$ cat config.mk
export PLATFORM = ihp-sg13g2
export DESIGN_NAME = stream_router
export DESIGN_NICKNAME = d
export VERILOG_FILES = /design/src/rtl/stream_router_pkg.sv /design/src/rtl/router_out_slot.sv /design/src/rtl/stream_router.sv
export SDC_FILE = /design/constraint.sdc
export NUM_CORES = 1
export LEC_CHECK = 0
export BUFFER_PORTS_ARGS = -buffer_cell sg13g2_buf_2
export CAP_MARGIN = 20
export CELL_PAD_IN_SITES_DETAIL_PLACEMENT = 0
export CELL_PAD_IN_SITES_GLOBAL_PLACEMENT = 1
export CORE_UTILIZATION = 43
export DETAILED_ROUTE_END_ITERATION = 7
export GPL_TIMING_DRIVEN = 0
export PLACE_DENSITY = 0.92
export SLEW_MARGIN = 20
export SYNTH_ARGS = -nofsm -noshare
export SYNTH_HDL_FRONTEND = slang
export SYNTH_SLANG_ARGS = --single-unit
$ cat constraint.sdc
create_clock -name clk -period 2.9 [get_ports clk]
set_input_delay 0 -clock clk [delete_from_list [all_inputs] [get_ports clk]]
set_output_delay 0 -clock clk [all_outputs]
set_load 0.1 [all_outputs]
$ cat src/rtl/stream_router_pkg.sv
// rtl/stream_router_pkg.sv - shared constants and helpers for the stream router
package stream_router_pkg;

    localparam int DEF_DATA_WIDTH = 32;
    localparam int DEF_NUM_OUT    = 4;
    localparam int DEF_CNT_WIDTH  = 16;

    function automatic logic addr_is_legal(input int addr, input int num_out);
        return addr < num_out;
    endfunction

    function automatic int lane_lsb(input int lane, input int width);
        return lane * width;
    endfunction

endpackage

$ cat src/rtl/router_out_slot.sv
// rtl/router_out_slot.sv - single-entry valid/ready holding register for one output channel
module router_out_slot #(
    parameter int DATA_WIDTH = 32
) (
    input  logic                  clk,
    input  logic                  reset,
    input  logic                  i_load,
    input  logic [DATA_WIDTH-1:0] i_data,
    input  logic                  i_ready,
    output logic [DATA_WIDTH-1:0] o_data,
    output logic                  o_valid,
    output logic                  o_free
);

    logic [DATA_WIDTH-1:0] r_data;
    logic                  r_valid;

    assign o_data  = r_data;
    assign o_valid = r_valid;
    assign o_free  = !r_valid || i_ready;

    // A load beats a concurrent pop; an emptied slot drives zero on its lane.
    always_ff @(posedge clk or posedge reset) begin
        if (reset) begin
            r_data  <= '0;
            r_valid <= 1'b0;
        end else if (i_load) begin
            r_data  <= i_data;
            r_valid <= 1'b1;
        end else if (r_valid && i_ready) begin
            r_data  <= '0;
            r_valid <= 1'b0;
        end
    end

endmodule

$ cat src/rtl/stream_router.sv
// rtl/stream_router.sv - registered unicast/broadcast router with per-channel holding slots
module stream_router
    import stream_router_pkg::*;
#(
    parameter int DATA_WIDTH = DEF_DATA_WIDTH,
    parameter int NUM_OUT    = DEF_NUM_OUT,
    parameter int ADDR_WIDTH = $clog2(NUM_OUT),
    parameter int CNT_WIDTH  = DEF_CNT_WIDTH
) (
    input  logic                          clk,
    input  logic                          reset,
    input  logic [DATA_WIDTH-1:0]         din,
    input  logic                          din_valid,
    output logic                          din_ready,
    input  logic [ADDR_WIDTH-1:0]         addr,
    input  logic                          bcast,
    output logic [NUM_OUT*DATA_WIDTH-1:0] dout,
    output logic [NUM_OUT-1:0]            dout_valid,
    input  logic [NUM_OUT-1:0]            dout_ready,
    output logic [CNT_WIDTH-1:0]          drop_count
);

    logic [NUM_OUT-1:0]   w_slot_free;
    logic [NUM_OUT-1:0]   w_addr_onehot;
    logic [NUM_OUT-1:0]   w_load;
    logic                 w_addr_free;
    logic                 w_addr_legal;
    logic                 w_accept;
    logic                 w_drop;
    logic [CNT_WIDTH-1:0] r_drop_count;

    assign w_addr_legal = addr_is_legal(int'(addr), NUM_OUT);

    always_comb begin
        w_addr_free   = 1'b0;
        w_addr_onehot = '0;
        for (int i = 0; i < NUM_OUT; i++) begin
            if (addr == ADDR_WIDTH'(i)) begin
                w_addr_free      = w_slot_free[i];
                w_addr_onehot[i] = 1'b1;
            end
        end
    end

    // Illegal unicast addresses are always consumed so the producer never wedges.
    always_comb begin
        din_ready = 1'b1;
        if (bcast)
            din_ready = &w_slot_free;
        else if (w_addr_legal)
            din_ready = w_addr_free;
    end

    assign w_accept = din_valid && din_ready;
    assign w_drop   = w_accept && !bcast && !w_addr_legal;

    always_comb begin
        w_load = '0;
        if (w_accept)
            w_load = bcast ? {NUM_OUT{1'b1}} : w_addr_onehot;
    end

    always_ff @(posedge clk or posedge reset) begin
        if (reset)
            r_drop_count <= '0;
        else if (w_drop && (r_drop_count != {CNT_WIDTH{1'b1}}))
            r_drop_count <= r_drop_count + CNT_WIDTH'(1);
    end

    assign drop_count = r_drop_count;

    for (genvar g = 0; g < NUM_OUT; g++) begin : g_slot
        router_out_slot #(
            .DATA_WIDTH(DATA_WIDTH)
        ) u_slot (
            .clk    (clk),
            .reset  (reset),
            .i_load (w_load[g]),
            .i_data (din),
            .i_ready(dout_ready[g]),
            .o_data (dout[lane_lsb(g, DATA_WIDTH) +: DATA_WIDTH]),
            .o_valid(dout_valid[g]),
            .o_free (w_slot_free[g])
        );
    end

endmodule
==> results of run 1 <==
path summary, 6_finish.rpt:
kind	end	cells past startpoint	start	slack, ps
worst max-delay path	g_slot[2].u_slot.o_data[14]	8	g_slot[0].u_slot.o_valid	1280
worst min-delay path	g_slot[0].u_slot.o_data[31]	4	bcast	70
worst max register to register	g_slot[2].u_slot.o_data[14]	8	g_slot[0].u_slot.o_valid	1280
worst min register to register	g_slot[3].u_slot.o_valid	2	g_slot[3].u_slot.o_valid	320
max in group asynchronous	g_slot[0].u_slot.o_data[15]	8	reset	1970
min in group asynchronous	g_slot[1].u_slot.o_data[31]	4	reset	120
per-stage QoR:
step / util, % / std cells / cell area [µm²]
6_report: 61.1 / 800 / 15000
3_5_place_dp: 52.5 / 711 / 12900
5_1_grt: 61.1 / 800 / 15000
3_3_place_gp: 51.0 / 661 / 12500
2_1_floorplan: - / 487 / 10900
4_1_cts: 61.1 / 800 / 15000
layer usage:
layer | track usage [%] | up-vias | share of wire (%)
Metal1 | - | 2308 | -
Metal2 | 24.4 | 2187 | 56
Metal3 | 15.0 | 50 | 43
Metal4 | 0.213 | 2 | 1.2
Metal5 | 0 | - | 0.026
report_power, final:
group / internal [W] / switching, W
sequential: 0.00318 / 0.000184
clock: 0.00164 / 0.000680
combinational: 0.000860 / 0.00239
cell usage after synthesis:
| cell type | number | share of area (%) |
|---|---|---|
| sg13g2_nand2_1 | 10 | 0.67 |
| sg13g2_nor2b_1 | 2 | 0.17 |
| sg13g2_buf_4 | 4 | 0.54 |
| sg13g2_dfrbpq_1 | 132 | 60 |
| sg13g2_inv_1 | 3 | 0.15 |
| sg13g2_nand4_1 | 1 | 0.10 |
| sg13g2_buf_1 | 32 | 2.1 |
| sg13g2_nor2_1 | 2 | 0.13 |
| sg13g2_a21oi_1 | 2 | 0.17 |
| sg13g2_buf_8 | 12 | 2.6 |
| sg13g2_and2_1 | 129 | 11 |
| sg13g2_o21ai_1 | 4 | 0.34 |
| sg13g2_nand2b_1 | 7 | 0.59 |
| sg13g2_a22oi_1 | 1 | 0.10 |
| sg13g2_a221oi_1 | 1 | 0.13 |
| sg13g2_tielo | 1 | 0.067 |
| sg13g2_mux2_1 | 128 | 21 |
| sg13g2_nand3b_1 | 1 | 0.12 |
tightest hold or removal path, delay by kind of cell:
kind	cells	cell delay (ps)
AOI/OAI and AO/OA	1	80
muxes	1	100
buffers and inverters	2	200
cell type report:
cell class,instances,area (µm²)
inverters,3,16.3
tie cells,16,116
repair buffers,260,2530
multi-input cells,288,3760
clock inverters,4,21.8
fillers,1170,9560
clock buffers,49,1500
plain buffers,48,573
flip-flops and latches,132,6470
logic make-up (layout without fill, tap and decap cells):
kind of cell | count (synthesis) | in the layout | share of synthesized area [%]
AOI/OAI and AO/OA | 8 | 8 | 0.737
muxes | 128 | 128 | 21.4
buffers and inverters | 51 | 364 | 5.45
DFF | 132 | 132 | 59.7
other | 1 | 16 | 0.0670
and+or+nand+nor | 152 | 152 | 12.6
repair_timing:
action | CTS | global route
resized for setup | 0 | 0
hold buffers | 36 | 0
hold endpoints to repair | 132 | 0
sequential cells by signal, summed over array words and instances, names as in the netlist:
signal,cells
g_slot.u_slot.o_data,128
g_slot.u_slot.o_valid,4
==> flow_summary.rst, run 1 <==
.. list-table::
   :header-rows: 1

   * - Metric
     - Value
   * - Required time of the critical path
     - ~3100 ps
   * - Final period demand of the worst path
     - 1620 ps
   * - Arrival time reported for the critical path endpoint
     - roughly 1900 ps
   * - Setup slack at placement
     - ~1300 ps
   * - Overall power
     - roughly 0.009 W
   * - Die Height
     - ~190 µm
   * - First-pass GRT wire length
     - around 40 mm
   * - FF+latch count, synth
     - roughly 130
   * - Post-detailed-route count of antenna-violating nets
     - 0
   * - Synth Area per Inst
     - 22.9 µm²
   * - Sum of routed wire segments on Metal2
     - around 15 mm
   * - Biggest fanout along the worst timing path
     - 8
   * - Cell type of the slowest stage on the worst timing path
     - sg13g2_buf_1
   * - Port Buffer Count
     - 174
   * - Pin count of the biggest net entering global routing
     - 17
   * - Global route overflow
     - 0
   * - Final worst setup slack
     - roughly 1300 ps
   * - Cell area after synthesis
     - around 11,000 µm²
   * - I/O pin total
     - about 190
   * - Run status
     - finished with violations
   * - Gate Count Post-Synth
     - roughly 470
   * - Unrepaired setup endpoints after global routing
     - no
   * - Class of the tightest hold or removal check
     - input pin to flip-flop
   * - Sequential fraction of the synthesis area
     - between 50% and 60%
   * - Minimum hold slack
     - about 71 ps
   * - Worst-case clock skew
     - about 6.2 ps
   * - Number of antenna violations at the first check in global routing
     - 0
   * - Residual DRC count
     - 0
   * - WL Metal3
     - 11.6 mm
   * - Kind of end point of the critical path
     - flip-flop
   * - Die Footprint
     - ~38,000 µm²
   * - Largest stage delay on the critical path
     - ~270 ps
   * - Die outline width
     - about 190 µm
   * - Vias per std cell
     - approximately 5.7
   * - CTS buffer count
     - 49
   * - Worst-case vdd ir drop
     - roughly 5300 µV
   * - Number of distinct library cell variants in the gate-level netlist after synthesis
     - 18
   * - Worst-skew pair later-pin latency
     - around 370 ps
   * - Total Wirelength
     - 26.9 mm
   * - Max Slew Vio Count
     - 0
   * - Initial standard-cell utilization of the core
     - 44.1%
   * - Iteration-0 DRC Markers
     - between 150 and 200
   * - Count of synthesis-stage warnings from yosys
     - 1
   * - Setup bufs post-CTS
     - 0
   * - Kind of cell adding the most delay to the critical path
     - buffers and inverters
   * - Critical setup path kind
     - flip-flop to flip-flop
   * - Power density over the cells
     - between 500 and 600 nW/µm²
   * - Portion of the clock cycle consumed by the worst path in the final layout
     - 55.8%
   * - Number of clock sinks seen by CTS
     - about 130
   * - Clock-pin slew of the registers on the worst-case setup and hold paths
     - about 30 ps
   * - Most common cell after layout, fill and taps aside
     - sg13g2_buf_2
   * - List of cells traversed by the critical path
     - nand2b_1 -> o21ai_1 -> a221oi_1 -> o21ai_1 -> buf_4 -> buf_8 -> buf_1 -> mux2_1
   * - Worst slew pin tran
     - a little over 300 ps
   * - Critical path startpoint category
     - flip-flop
   * - Tap cells
     - 0
   * - Clock root cell
     - sg13g2_buf_8
   * - Net count reported at finish
     - 840
   * - Violations in the final reports
     - max-fanout violations
   * - # Max-Cap Violations
     - 0
   * - Iteration count of the initial detailed-routing pass
     - 4
   * - DR vias
     - ~4.5k
   * - GRT Total Usage
     - 9.66%
   * - Max-fanout violation count
     - 1
   * - Core region area
     - 24,500 µm²
   * - Highest-count cells in the layout ignoring fill and taps
     - sg13g2_buf_2 (174), sg13g2_dfrbpq_1 (132), sg13g2_and2_1 (129)
   * - Final hold viol count
     - 0
   * - Final-layout setup total negative slack
     - 0 ps
   * - Avg WL per Cell
     - between 30 and 40 µm
   * - Antenna diodes
     - 0
   * - Setup violation total in the final timing report
     - 0
   * - Core Rows
     - between 40 and 50
   * - Relative slew slack
     - between 80% and 90%
   * - Via count of the first global-routing pass
     - just over 5k
   * - Metal4 routed WL
     - between 300 and 400 µm
   * - TritonCTS clock tree
     - built
   * - Leakage power total
     - between 700 and 800 nW
   * - Upper clock frequency limit
     - roughly 0.62 GHz
   * - Level count of the clock H-tree
     - 5
   * - Cell type with the highest occurrence count on the critical path
     - sg13g2_o21ai_1
   * - GP Congestion
     - ~0.53
   * - Number of buffer and inverter stages on the critical path
     - 3
   * - Detailed placement HPWL
     - roughly 21 mm
   * - Fraction of layout cells with a size suffix above 1
     - roughly 30%
   * - Post-synthesis to final-layout area growth
     - 38.5%
   * - Buffer levels on the longest clock path
     - 3
Power figures use the tool's default switching activity.
==> inputs of run 2 (changes only) <==
--- a/config.mk
+++ b/config.mk
@@ -9,10 +9,10 @@
 export CAP_MARGIN = 20
 export CELL_PAD_IN_SITES_DETAIL_PLACEMENT = 0
 export CELL_PAD_IN_SITES_GLOBAL_PLACEMENT = 1
-export CORE_UTILIZATION = 43
+export CORE_UTILIZATION = 39
 export DETAILED_ROUTE_END_ITERATION = 7
 export GPL_TIMING_DRIVEN = 0
-export PLACE_DENSITY = 0.92
+export PLACE_DENSITY = 0.88
 export SLEW_MARGIN = 20
 export SYNTH_ARGS = -nofsm -noshare
 export SYNTH_HDL_FRONTEND = slang
==> constraint.sdc (replaced) <==
create_clock -name clk -period 1.3 [get_ports clk]
set_input_delay 0 -clock clk [delete_from_list [all_inputs] [get_ports clk]]
set_output_delay 0 -clock clk [all_outputs]
set_load 0.1 [all_outputs]
==> run 2 against run 1 <==
Effect of this change:
- the flow finishes with violations (max-fanout violations, negative setup slack)
- setup slack worse by 1400 ps
- via count up 6.9%
- sequential power up 120%
- maximum frequency up 18%
- sequential cell count unchanged
- largest power group is now combinational cells
- highest routed layer is now Metal4
==> flow_summary.rst, run 2 (synthesis results as in run 1) <==
.. list-table::
   :header-rows: 1

   * - Metric
     - Value
   * - Run status
     - finished with violations
   * - Violations in the final reports
     - max-fanout violations, negative setup slack
   * - DR vias
     - 4,861
   * - GRT Total Usage
     - a little under a tenth
   * - CTS buffer count
     - 49
   * - Class of the tightest hold or removal check
     - input pin to flip-flop
   * - Core region area
     - 27,000 µm²
   * - Port Buffer Count
     - 174
   * - Cell type with the highest occurrence count on the critical path
     - sg13g2_o21ai_1
   * - Critical path startpoint category
     - flip-flop
   * - Final worst setup slack
     - -68.4 ps
   * - Max-fanout violation count
     - 1
   * - # Max-Cap Violations
     - 0
   * - Upper clock frequency limit
     - ~0.73 GHz
   * - Via count of the first global-routing pass
     - approximately 5.2k
   * - Buffer levels on the longest clock path
     - 3
   * - Die outline width
     - roughly 200 µm
   * - Highest-count cells in the layout ignoring fill and taps
     - sg13g2_buf_2 (180), sg13g2_and2_1 (129), sg13g2_dfrbpq_1 (129)
   * - Final hold viol count
     - 0
   * - Die Footprint
     - roughly 41,000 µm²
   * - Clock root cell
     - sg13g2_buf_8
   * - Max Slew Vio Count
     - 0
   * - GP Congestion
     - around 0.56
   * - Tap cells
     - 0
   * - NetSw
     - approximately 0.0074 W
   * - Antenna diodes
     - 0
   * - DP Area
     - between 10,000 and 15,000 µm²
   * - Iteration count of the initial detailed-routing pass
     - 4
   * - Worst slew pin tran
     - around 250 ps
   * - Most common cell after layout, fill and taps aside
     - sg13g2_buf_2
   * - I/O pin total
     - 191
   * - Worst-case vdd ir drop
     - around 13,000 µV
   * - Flip-flop count of the largest register, all copies and words added
     - approximately 130
   * - Global route overflow
     - 0
   * - Number of antenna violations at the first check in global routing
     - 0
   * - Number of buffer and inverter stages on the critical path
     - 5
   * - Arrival time reported for the critical path endpoint
     - ~1600 ps
   * - Level count of the clock H-tree
     - 5
   * - Largest stage delay on the critical path
     - about 190 ps
   * - Clk pwr share
     - roughly a quarter
   * - Residual DRC count
     - 0
   * - Avg WL per Cell
     - 34.6 µm
   * - Post-detailed-route count of antenna-violating nets
     - 0
   * - Total non-filler cell area in the finished layout
     - between 15,000 and 20,000 µm²
   * - Clock-pin slew of the registers on the worst-case setup and hold paths
     - approximately 30 ps
   * - Detailed placement HPWL
     - roughly 22 mm
   * - Net count reported at finish
     - 887
   * - Final-layout setup total negative slack
     - -4540 ps
   * - Total Wirelength
     - approximately 30 mm
   * - Pin count of the biggest net entering global routing
     - 17
   * - Biggest fanout along the worst timing path
     - 8
   * - Fraction of power spent switching nets
     - a little over a third
   * - Minimum hold slack
     - 74.1 ps
   * - Kind of cell adding the most delay to the critical path
     - buffers and inverters
   * - Core Rows
     - 43
   * - Power density over the cells
     - about 1200 nW/µm²
   * - List of cells traversed by the critical path
     - buf_1 -> nand3b_1 -> o21ai_1 -> a221oi_1 -> buf_2 -> o21ai_1 -> buf_4 -> buf_8 -> buf_16 -> mux2_1
   * - Sequential cell fraction of total power
     - between 30% and 40%
   * - Initial standard-cell utilization of the core
     - about two fifths
   * - Number of clock sinks seen by CTS
     - ~130
   * - Setup violation total in the final timing report
     - roughly 130
   * - Die Height
     - around 200 µm
   * - Vias per std cell
     - around 5.7
   * - Cell type of the slowest stage on the worst timing path
     - sg13g2_dfrbpq_2
   * - Fraction of layout cells with a size suffix above 1
     - 33.9%
   * - Iteration-0 DRC Markers
     - between 200 and 300
   * - Kind of end point of the critical path
     - flip-flop
   * - TritonCTS clock tree
     - built
   * - Portion of the clock cycle consumed by the worst path in the final layout
     - 105%
   * - Relative slew slack
     - 90.1%
   * - Required time of the critical path
     - around 1500 ps
   * - Worst-skew pair later-pin latency
     - approximately 380 ps
   * - Worst-case clock skew
     - 14.2 ps
   * - Design internal power
     - between 0.01 and 0.015 W
   * - Comb pwr share
     - between 30% and 40%
   * - First-pass GRT wire length
     - about 43 mm
   * - Unrepaired setup endpoints after global routing
     - yes
   * - Final period demand of the worst path
     - approximately 1400 ps
   * - Leakage power total
     - ~840 nW
   * - Critical setup path kind
     - flip-flop to flip-flop
   * - Post-synthesis to final-layout area growth
     - 52.2%
## run 2: area by class of cell
cell class	count	area, µm²
buffer	48	744
clock buffer	49	1500
clock inverter	4	21.8
fill	1270	10500
inverter	3	21.8
multi-input combinational	288	3790
sequential	132	6470
tie	16	116
timing repair buffer	307	3800
## run 2: path summary, 6_finish.rpt
check                                         startpoint                     endpoint  slack, ps  cells past startpoint
worst max-delay path            g_slot[2].u_slot.o_valid   g_slot[2].u_slot.o_data[1]        -70                     10
worst max register to register  g_slot[2].u_slot.o_valid   g_slot[2].u_slot.o_data[1]        -70                     10
worst min register to register  g_slot[3].u_slot.o_valid     g_slot[3].u_slot.o_valid        340                      2
min in group asynchronous                          reset  g_slot[2].u_slot.o_data[17]        180                      4
worst min-delay path                       dout_ready[0]  g_slot[0].u_slot.o_data[31]         70                      4
max in group asynchronous                          reset  g_slot[0].u_slot.o_data[21]        330                      7
## run 2: power groups by stage
stage          clock (W)  combinational [W]  sequential (W)
6_report         0.00516            0.00790         0.00750
5_1_grt          0.00540            0.00817         0.00759
3_5_place_dp           0            0.00724         0.00751
4_1_cts          0.00517            0.00760         0.00750
2_1_floorplan          0            0.00179          0.0114
3_3_place_gp           0            0.00710         0.00748
## run 2: what timing repair did
action	4_1_cts	5_1_grt
gates cloned	0	0
resized for setup	51	52
hold endpoints to repair	131	4
hold buffers	34	1
endpoints found under the setup margin	101	133
setup buffers	35	20
pin swaps	3	3
## run 2: stage by stage
| step | cells | total power (W) | utilization [%] | worst slack [ps] |
|---|---|---|---|---|
| 4_1_cts | 829 | 0.0203 | 58.0 | -13.2 |
| 2_1_floorplan | 487 | 0.0132 | - | 180 |
| 3_3_place_gp | 661 | 0.0146 | 46.4 | 58.9 |
| 3_5_place_dp | 709 | 0.0148 | 47.7 | -288 |
| 5_1_grt | 847 | 0.0212 | 61.0 | -165 |
| 6_report | 847 | 0.0206 | 61.0 | -68.4 |
## run 2: routing by layer
layer   wire length, µm  share of wire, %  up-vias  track usage, %
Metal2            15900                54     2350            24.6
Metal1                -                 -     2396               -
Metal5                0                 0        -               0
Metal4              979               3.3        0           0.315
Metal3            12400                42      115            14.1
## run 2: worst reg2reg max path, delay by kind of cell (launching register included)
family,cells,stage delay (ps)
and+or+nand+nor,1,110
buffers and inverters,5,530
AOI/OAI and AO/OA,3,250
DFF,1,190
muxes,1,160
==> inputs of run 3 (changes only) <==
--- a/config.mk
+++ b/config.mk
@@ -11,7 +11,6 @@
 export CELL_PAD_IN_SITES_GLOBAL_PLACEMENT = 1
 export CORE_UTILIZATION = 39
 export DETAILED_ROUTE_END_ITERATION = 7
-export GPL_TIMING_DRIVEN = 0
 export PLACE_DENSITY = 0.88
 export SLEW_MARGIN = 20
 export SYNTH_ARGS = -nofsm -noshare
==> run 3 against run 2 <==
Effect of this change:
- the flow still finishes with violations (max-fanout violations, negative setup slack)
- first-iteration DRC count down 25%
- largest power group is now sequential cells
- global-route usage shrank 0.86 points
- clock power is essentially flat
- largest cell class unchanged
- worst hold slack lost 62 ps
- routed wire length fell by 11%
- count of clock-buffer cells in the layout did not move
- sequential cell count is the same
- maximum frequency increased by 2.9%
- highest routed layer unchanged
- cell count fell by 6.4%
==> flow_summary.rst, run 3 (synthesis results as in run 1) <==
.. list-table::
   :header-rows: 1

   * - Metric
     - Value
   * - Avg WL per Cell
     - 32.8 µm
   * - Setup violation total in the final timing report
     - 60
   * - Arrival time reported for the critical path endpoint
     - ~1600 ps
   * - Clk pwr share
     - roughly 26%
   * - Post-synthesis to final-layout area growth
     - 41.2%
   * - Net count reported at finish
     - 833
   * - First-pass GRT wire length
     - ~39 mm
   * - Final hold viol count
     - 0
   * - Max-fanout violation count
     - 1
   * - Worst-case clock skew
     - approximately 14 ps
   * - Clock root cell
     - sg13g2_buf_8
   * - Global route overflow
     - 0
   * - Total Wirelength
     - ~26 mm
   * - Via count of the first global-routing pass
     - between 5k and 6k
   * - Worst reg2reg path endpoint
     - g_slot[2].u_slot.o_data[18]
   * - Most common cell after layout, fill and taps aside
     - sg13g2_buf_2
   * - Kind of cell adding the most delay to the critical path
     - buffers and inverters
   * - CTS buffer count
     - between 40 and 50
   * - Clock-pin slew of the registers on the worst-case setup and hold paths
     - 30 ps
   * - Pin count of the biggest net entering global routing
     - 17
   * - Worst-case vdd ir drop
     - about 16,000 µV
   * - Residual DRC count
     - 0
   * - Internal reg-to-reg setup slack
     - -30 ps
   * - Level count of the clock H-tree
     - 5
   * - Initial standard-cell utilization of the core
     - between 40% and 50%
   * - TritonCTS clock tree
     - built
   * - Startpoint of the worst register-to-register path
     - g_slot[2].u_slot.o_valid
   * - Violations in the final reports
     - max-fanout violations, negative setup slack
   * - Portion of the clock cycle consumed by the worst path in the final layout
     - 102%
   * - R2r worst-path depth
     - 8
   * - Number of buffer and inverter stages on the critical path
     - 3
   * - I/O pin total
     - 191
   * - Leakage power total
     - between 800 and 900 nW
   * - Tap cells
     - 0
   * - Sequential cell fraction of total power
     - a little under two fifths
   * - Unrepaired setup endpoints after global routing
     - yes
   * - Biggest fanout along the worst timing path
     - 8
   * - GP Congestion
     - 0.569
   * - Upper clock frequency limit
     - approximately 0.75 GHz
   * - Detailed placement HPWL
     - 19.7 mm
   * - Die Height
     - between 200 and 250 µm
   * - Iteration count of the initial detailed-routing pass
     - 4
   * - Run status
     - finished with violations
   * - Post-detailed-route count of antenna-violating nets
     - 0
   * - Number of clock sinks seen by CTS
     - 132
   * - Required time of the critical path
     - 1550 ps
   * - Worst slew pin tran
     - 385 ps
   * - Relative slew slack
     - between 80 and 90%
   * - Kind of end point of the critical path
     - flip-flop
   * - Design internal power
     - 0.0128 W
   * - DR vias
     - between 4k and 5k
   * - GRT Total Usage
     - 8.59%
   * - Highest-count cells in the layout ignoring fill and taps
     - sg13g2_buf_2 (184), sg13g2_dfrbpq_1 (131), sg13g2_and2_1 (129)
   * - Final period demand of the worst path
     - 1330 ps
   * - List of cells traversed by the critical path
     - nand2b_1 -> nand4_1 -> a221oi_1 -> buf_1 -> o21ai_1 -> buf_4 -> buf_8 -> mux2_1
   * - Vias per std cell
     - 5.65
   * - Number of antenna violations at the first check in global routing
     - 0
   * - Critical setup path kind
     - flip-flop to flip-flop
   * - Antenna diodes
     - 0
   * - Comb pwr share
     - about 37%
   * - Final worst setup slack
     - -29.5 ps
   * - Core region area
     - roughly 27,000 µm²
   * - # Max-Cap Violations
     - 0
   * - Port Buffer Count
     - approximately 170
   * - Largest stage delay on the critical path
     - approximately 250 ps
   * - Power density over the cells
     - approximately 1300 nW/µm²
   * - Die outline width
     - about 200 µm
   * - Core Rows
     - between 40 and 50
   * - Buffer levels on the longest clock path
     - 3
   * - Fraction of layout cells with a size suffix above 1
     - around a third
   * - Die Footprint
     - between 40,000 and 50,000 µm²
   * - NetSw
     - 0.00724 W
   * - Final-layout setup total negative slack
     - -818 ps
   * - Class of the tightest hold or removal check
     - input pin to asynchronous set/reset pin
   * - Max Slew Vio Count
     - 0
   * - Worst-skew pair later-pin latency
     - 370 ps
   * - Iteration-0 DRC Markers
     - 210
   * - Cell type of the slowest stage on the worst timing path
     - sg13g2_a221oi_1
   * - Flip-flop count of the largest register, all copies and words added
     - approximately 130
   * - Overall power
     - 0.0200 W
   * - Critical path startpoint category
     - flip-flop
   * - Fraction of power spent switching nets
     - roughly 36%
run 3: cell count changes in the layout (fill, tap and decap cells not counted), sizes merged:
cell         before  now
buf             369  314
dlygate4sd3      35   36
run 3: power by group through the flow:
stage | clock, W | sequential [W] | combinational (W)
3_5_place_dp | 0 | 0.00755 | 0.00719
4_1_cts | 0.00518 | 0.00753 | 0.00731
5_1_grt | 0.00540 | 0.00761 | 0.00764
6_report | 0.00515 | 0.00751 | 0.00737
2_1_floorplan | 0 | 0.0114 | 0.00179
3_3_place_gp | 0 | 0.00753 | 0.00712
run 3: how the worst max path moves through the flow:
stage,from,endpoint,depth (start not counted)
floorplan,g_slot[1].u_slot.o_valid,g_slot[3].u_slot.o_data[10],7
global placement,g_slot[1].u_slot.o_valid,g_slot[1].u_slot.o_data[17],7
detailed placement,g_slot[0].u_slot.o_valid,g_slot[0].u_slot.o_data[16],7
CTS,g_slot[0].u_slot.o_valid,g_slot[0].u_slot.o_data[2],7
global route,g_slot[0].u_slot.o_valid,g_slot[2].u_slot.o_data[23],8
finish,g_slot[2].u_slot.o_valid,g_slot[2].u_slot.o_data[18],8
run 3: per-layer routing:
metal | GRT usage, % | part of all wire (%) | wire length (µm)
Metal3 | 13.7 | 44 | 11600
Metal5 | 0 | 0 | 0
Metal4 | 0.0760 | 0.91 | 237
Metal2 | 21.5 | 55 | 14200
run 3: what timing repair did:
action,CTS,global route
setup buffers,9,4
endpoints found under the hold margin,132,4
resized for setup,9,16
setup endpoints to repair,82,129
pin swaps,4,3
hold buffers,35,1
run 3: metrics by stage:
stage | worst slack (ps) | hold WS [ps] | cells | area, µm² | util [%]
floorplan | 180 | 131 | 487 | 10900 | -
global placement | 31.3 | 220 | 691 | 12800 | 47.5
detailed placement | -44.9 | 222 | 691 | 12800 | 47.5
CTS | -13.8 | -171 | 788 | 15100 | 55.8
global route | -103 | 12.9 | 793 | 15300 | 56.6
finish | -29.5 | 12.4 | 793 | 15300 | 56.6
run 3: tightest hold or removal path, cell delays in order:
cell and delay [ps]:
sg13g2_buf_2 70, sg13g2_inv_4 60, sg13g2_buf_4 130
run 3: area by class of cell:
cell class / count / area [µm²]
Clock buffer: 49 / 1500
Clock inverter: 4 / 21.8
Sequential cell: 132 / 6470
Multi-Input combinational cell: 288 / 3780
Timing Repair Buffer: 301 / 3380
Fill cell: 1366 / 11700
Tie cell: 16 / 116
Inverter: 3 / 21.8
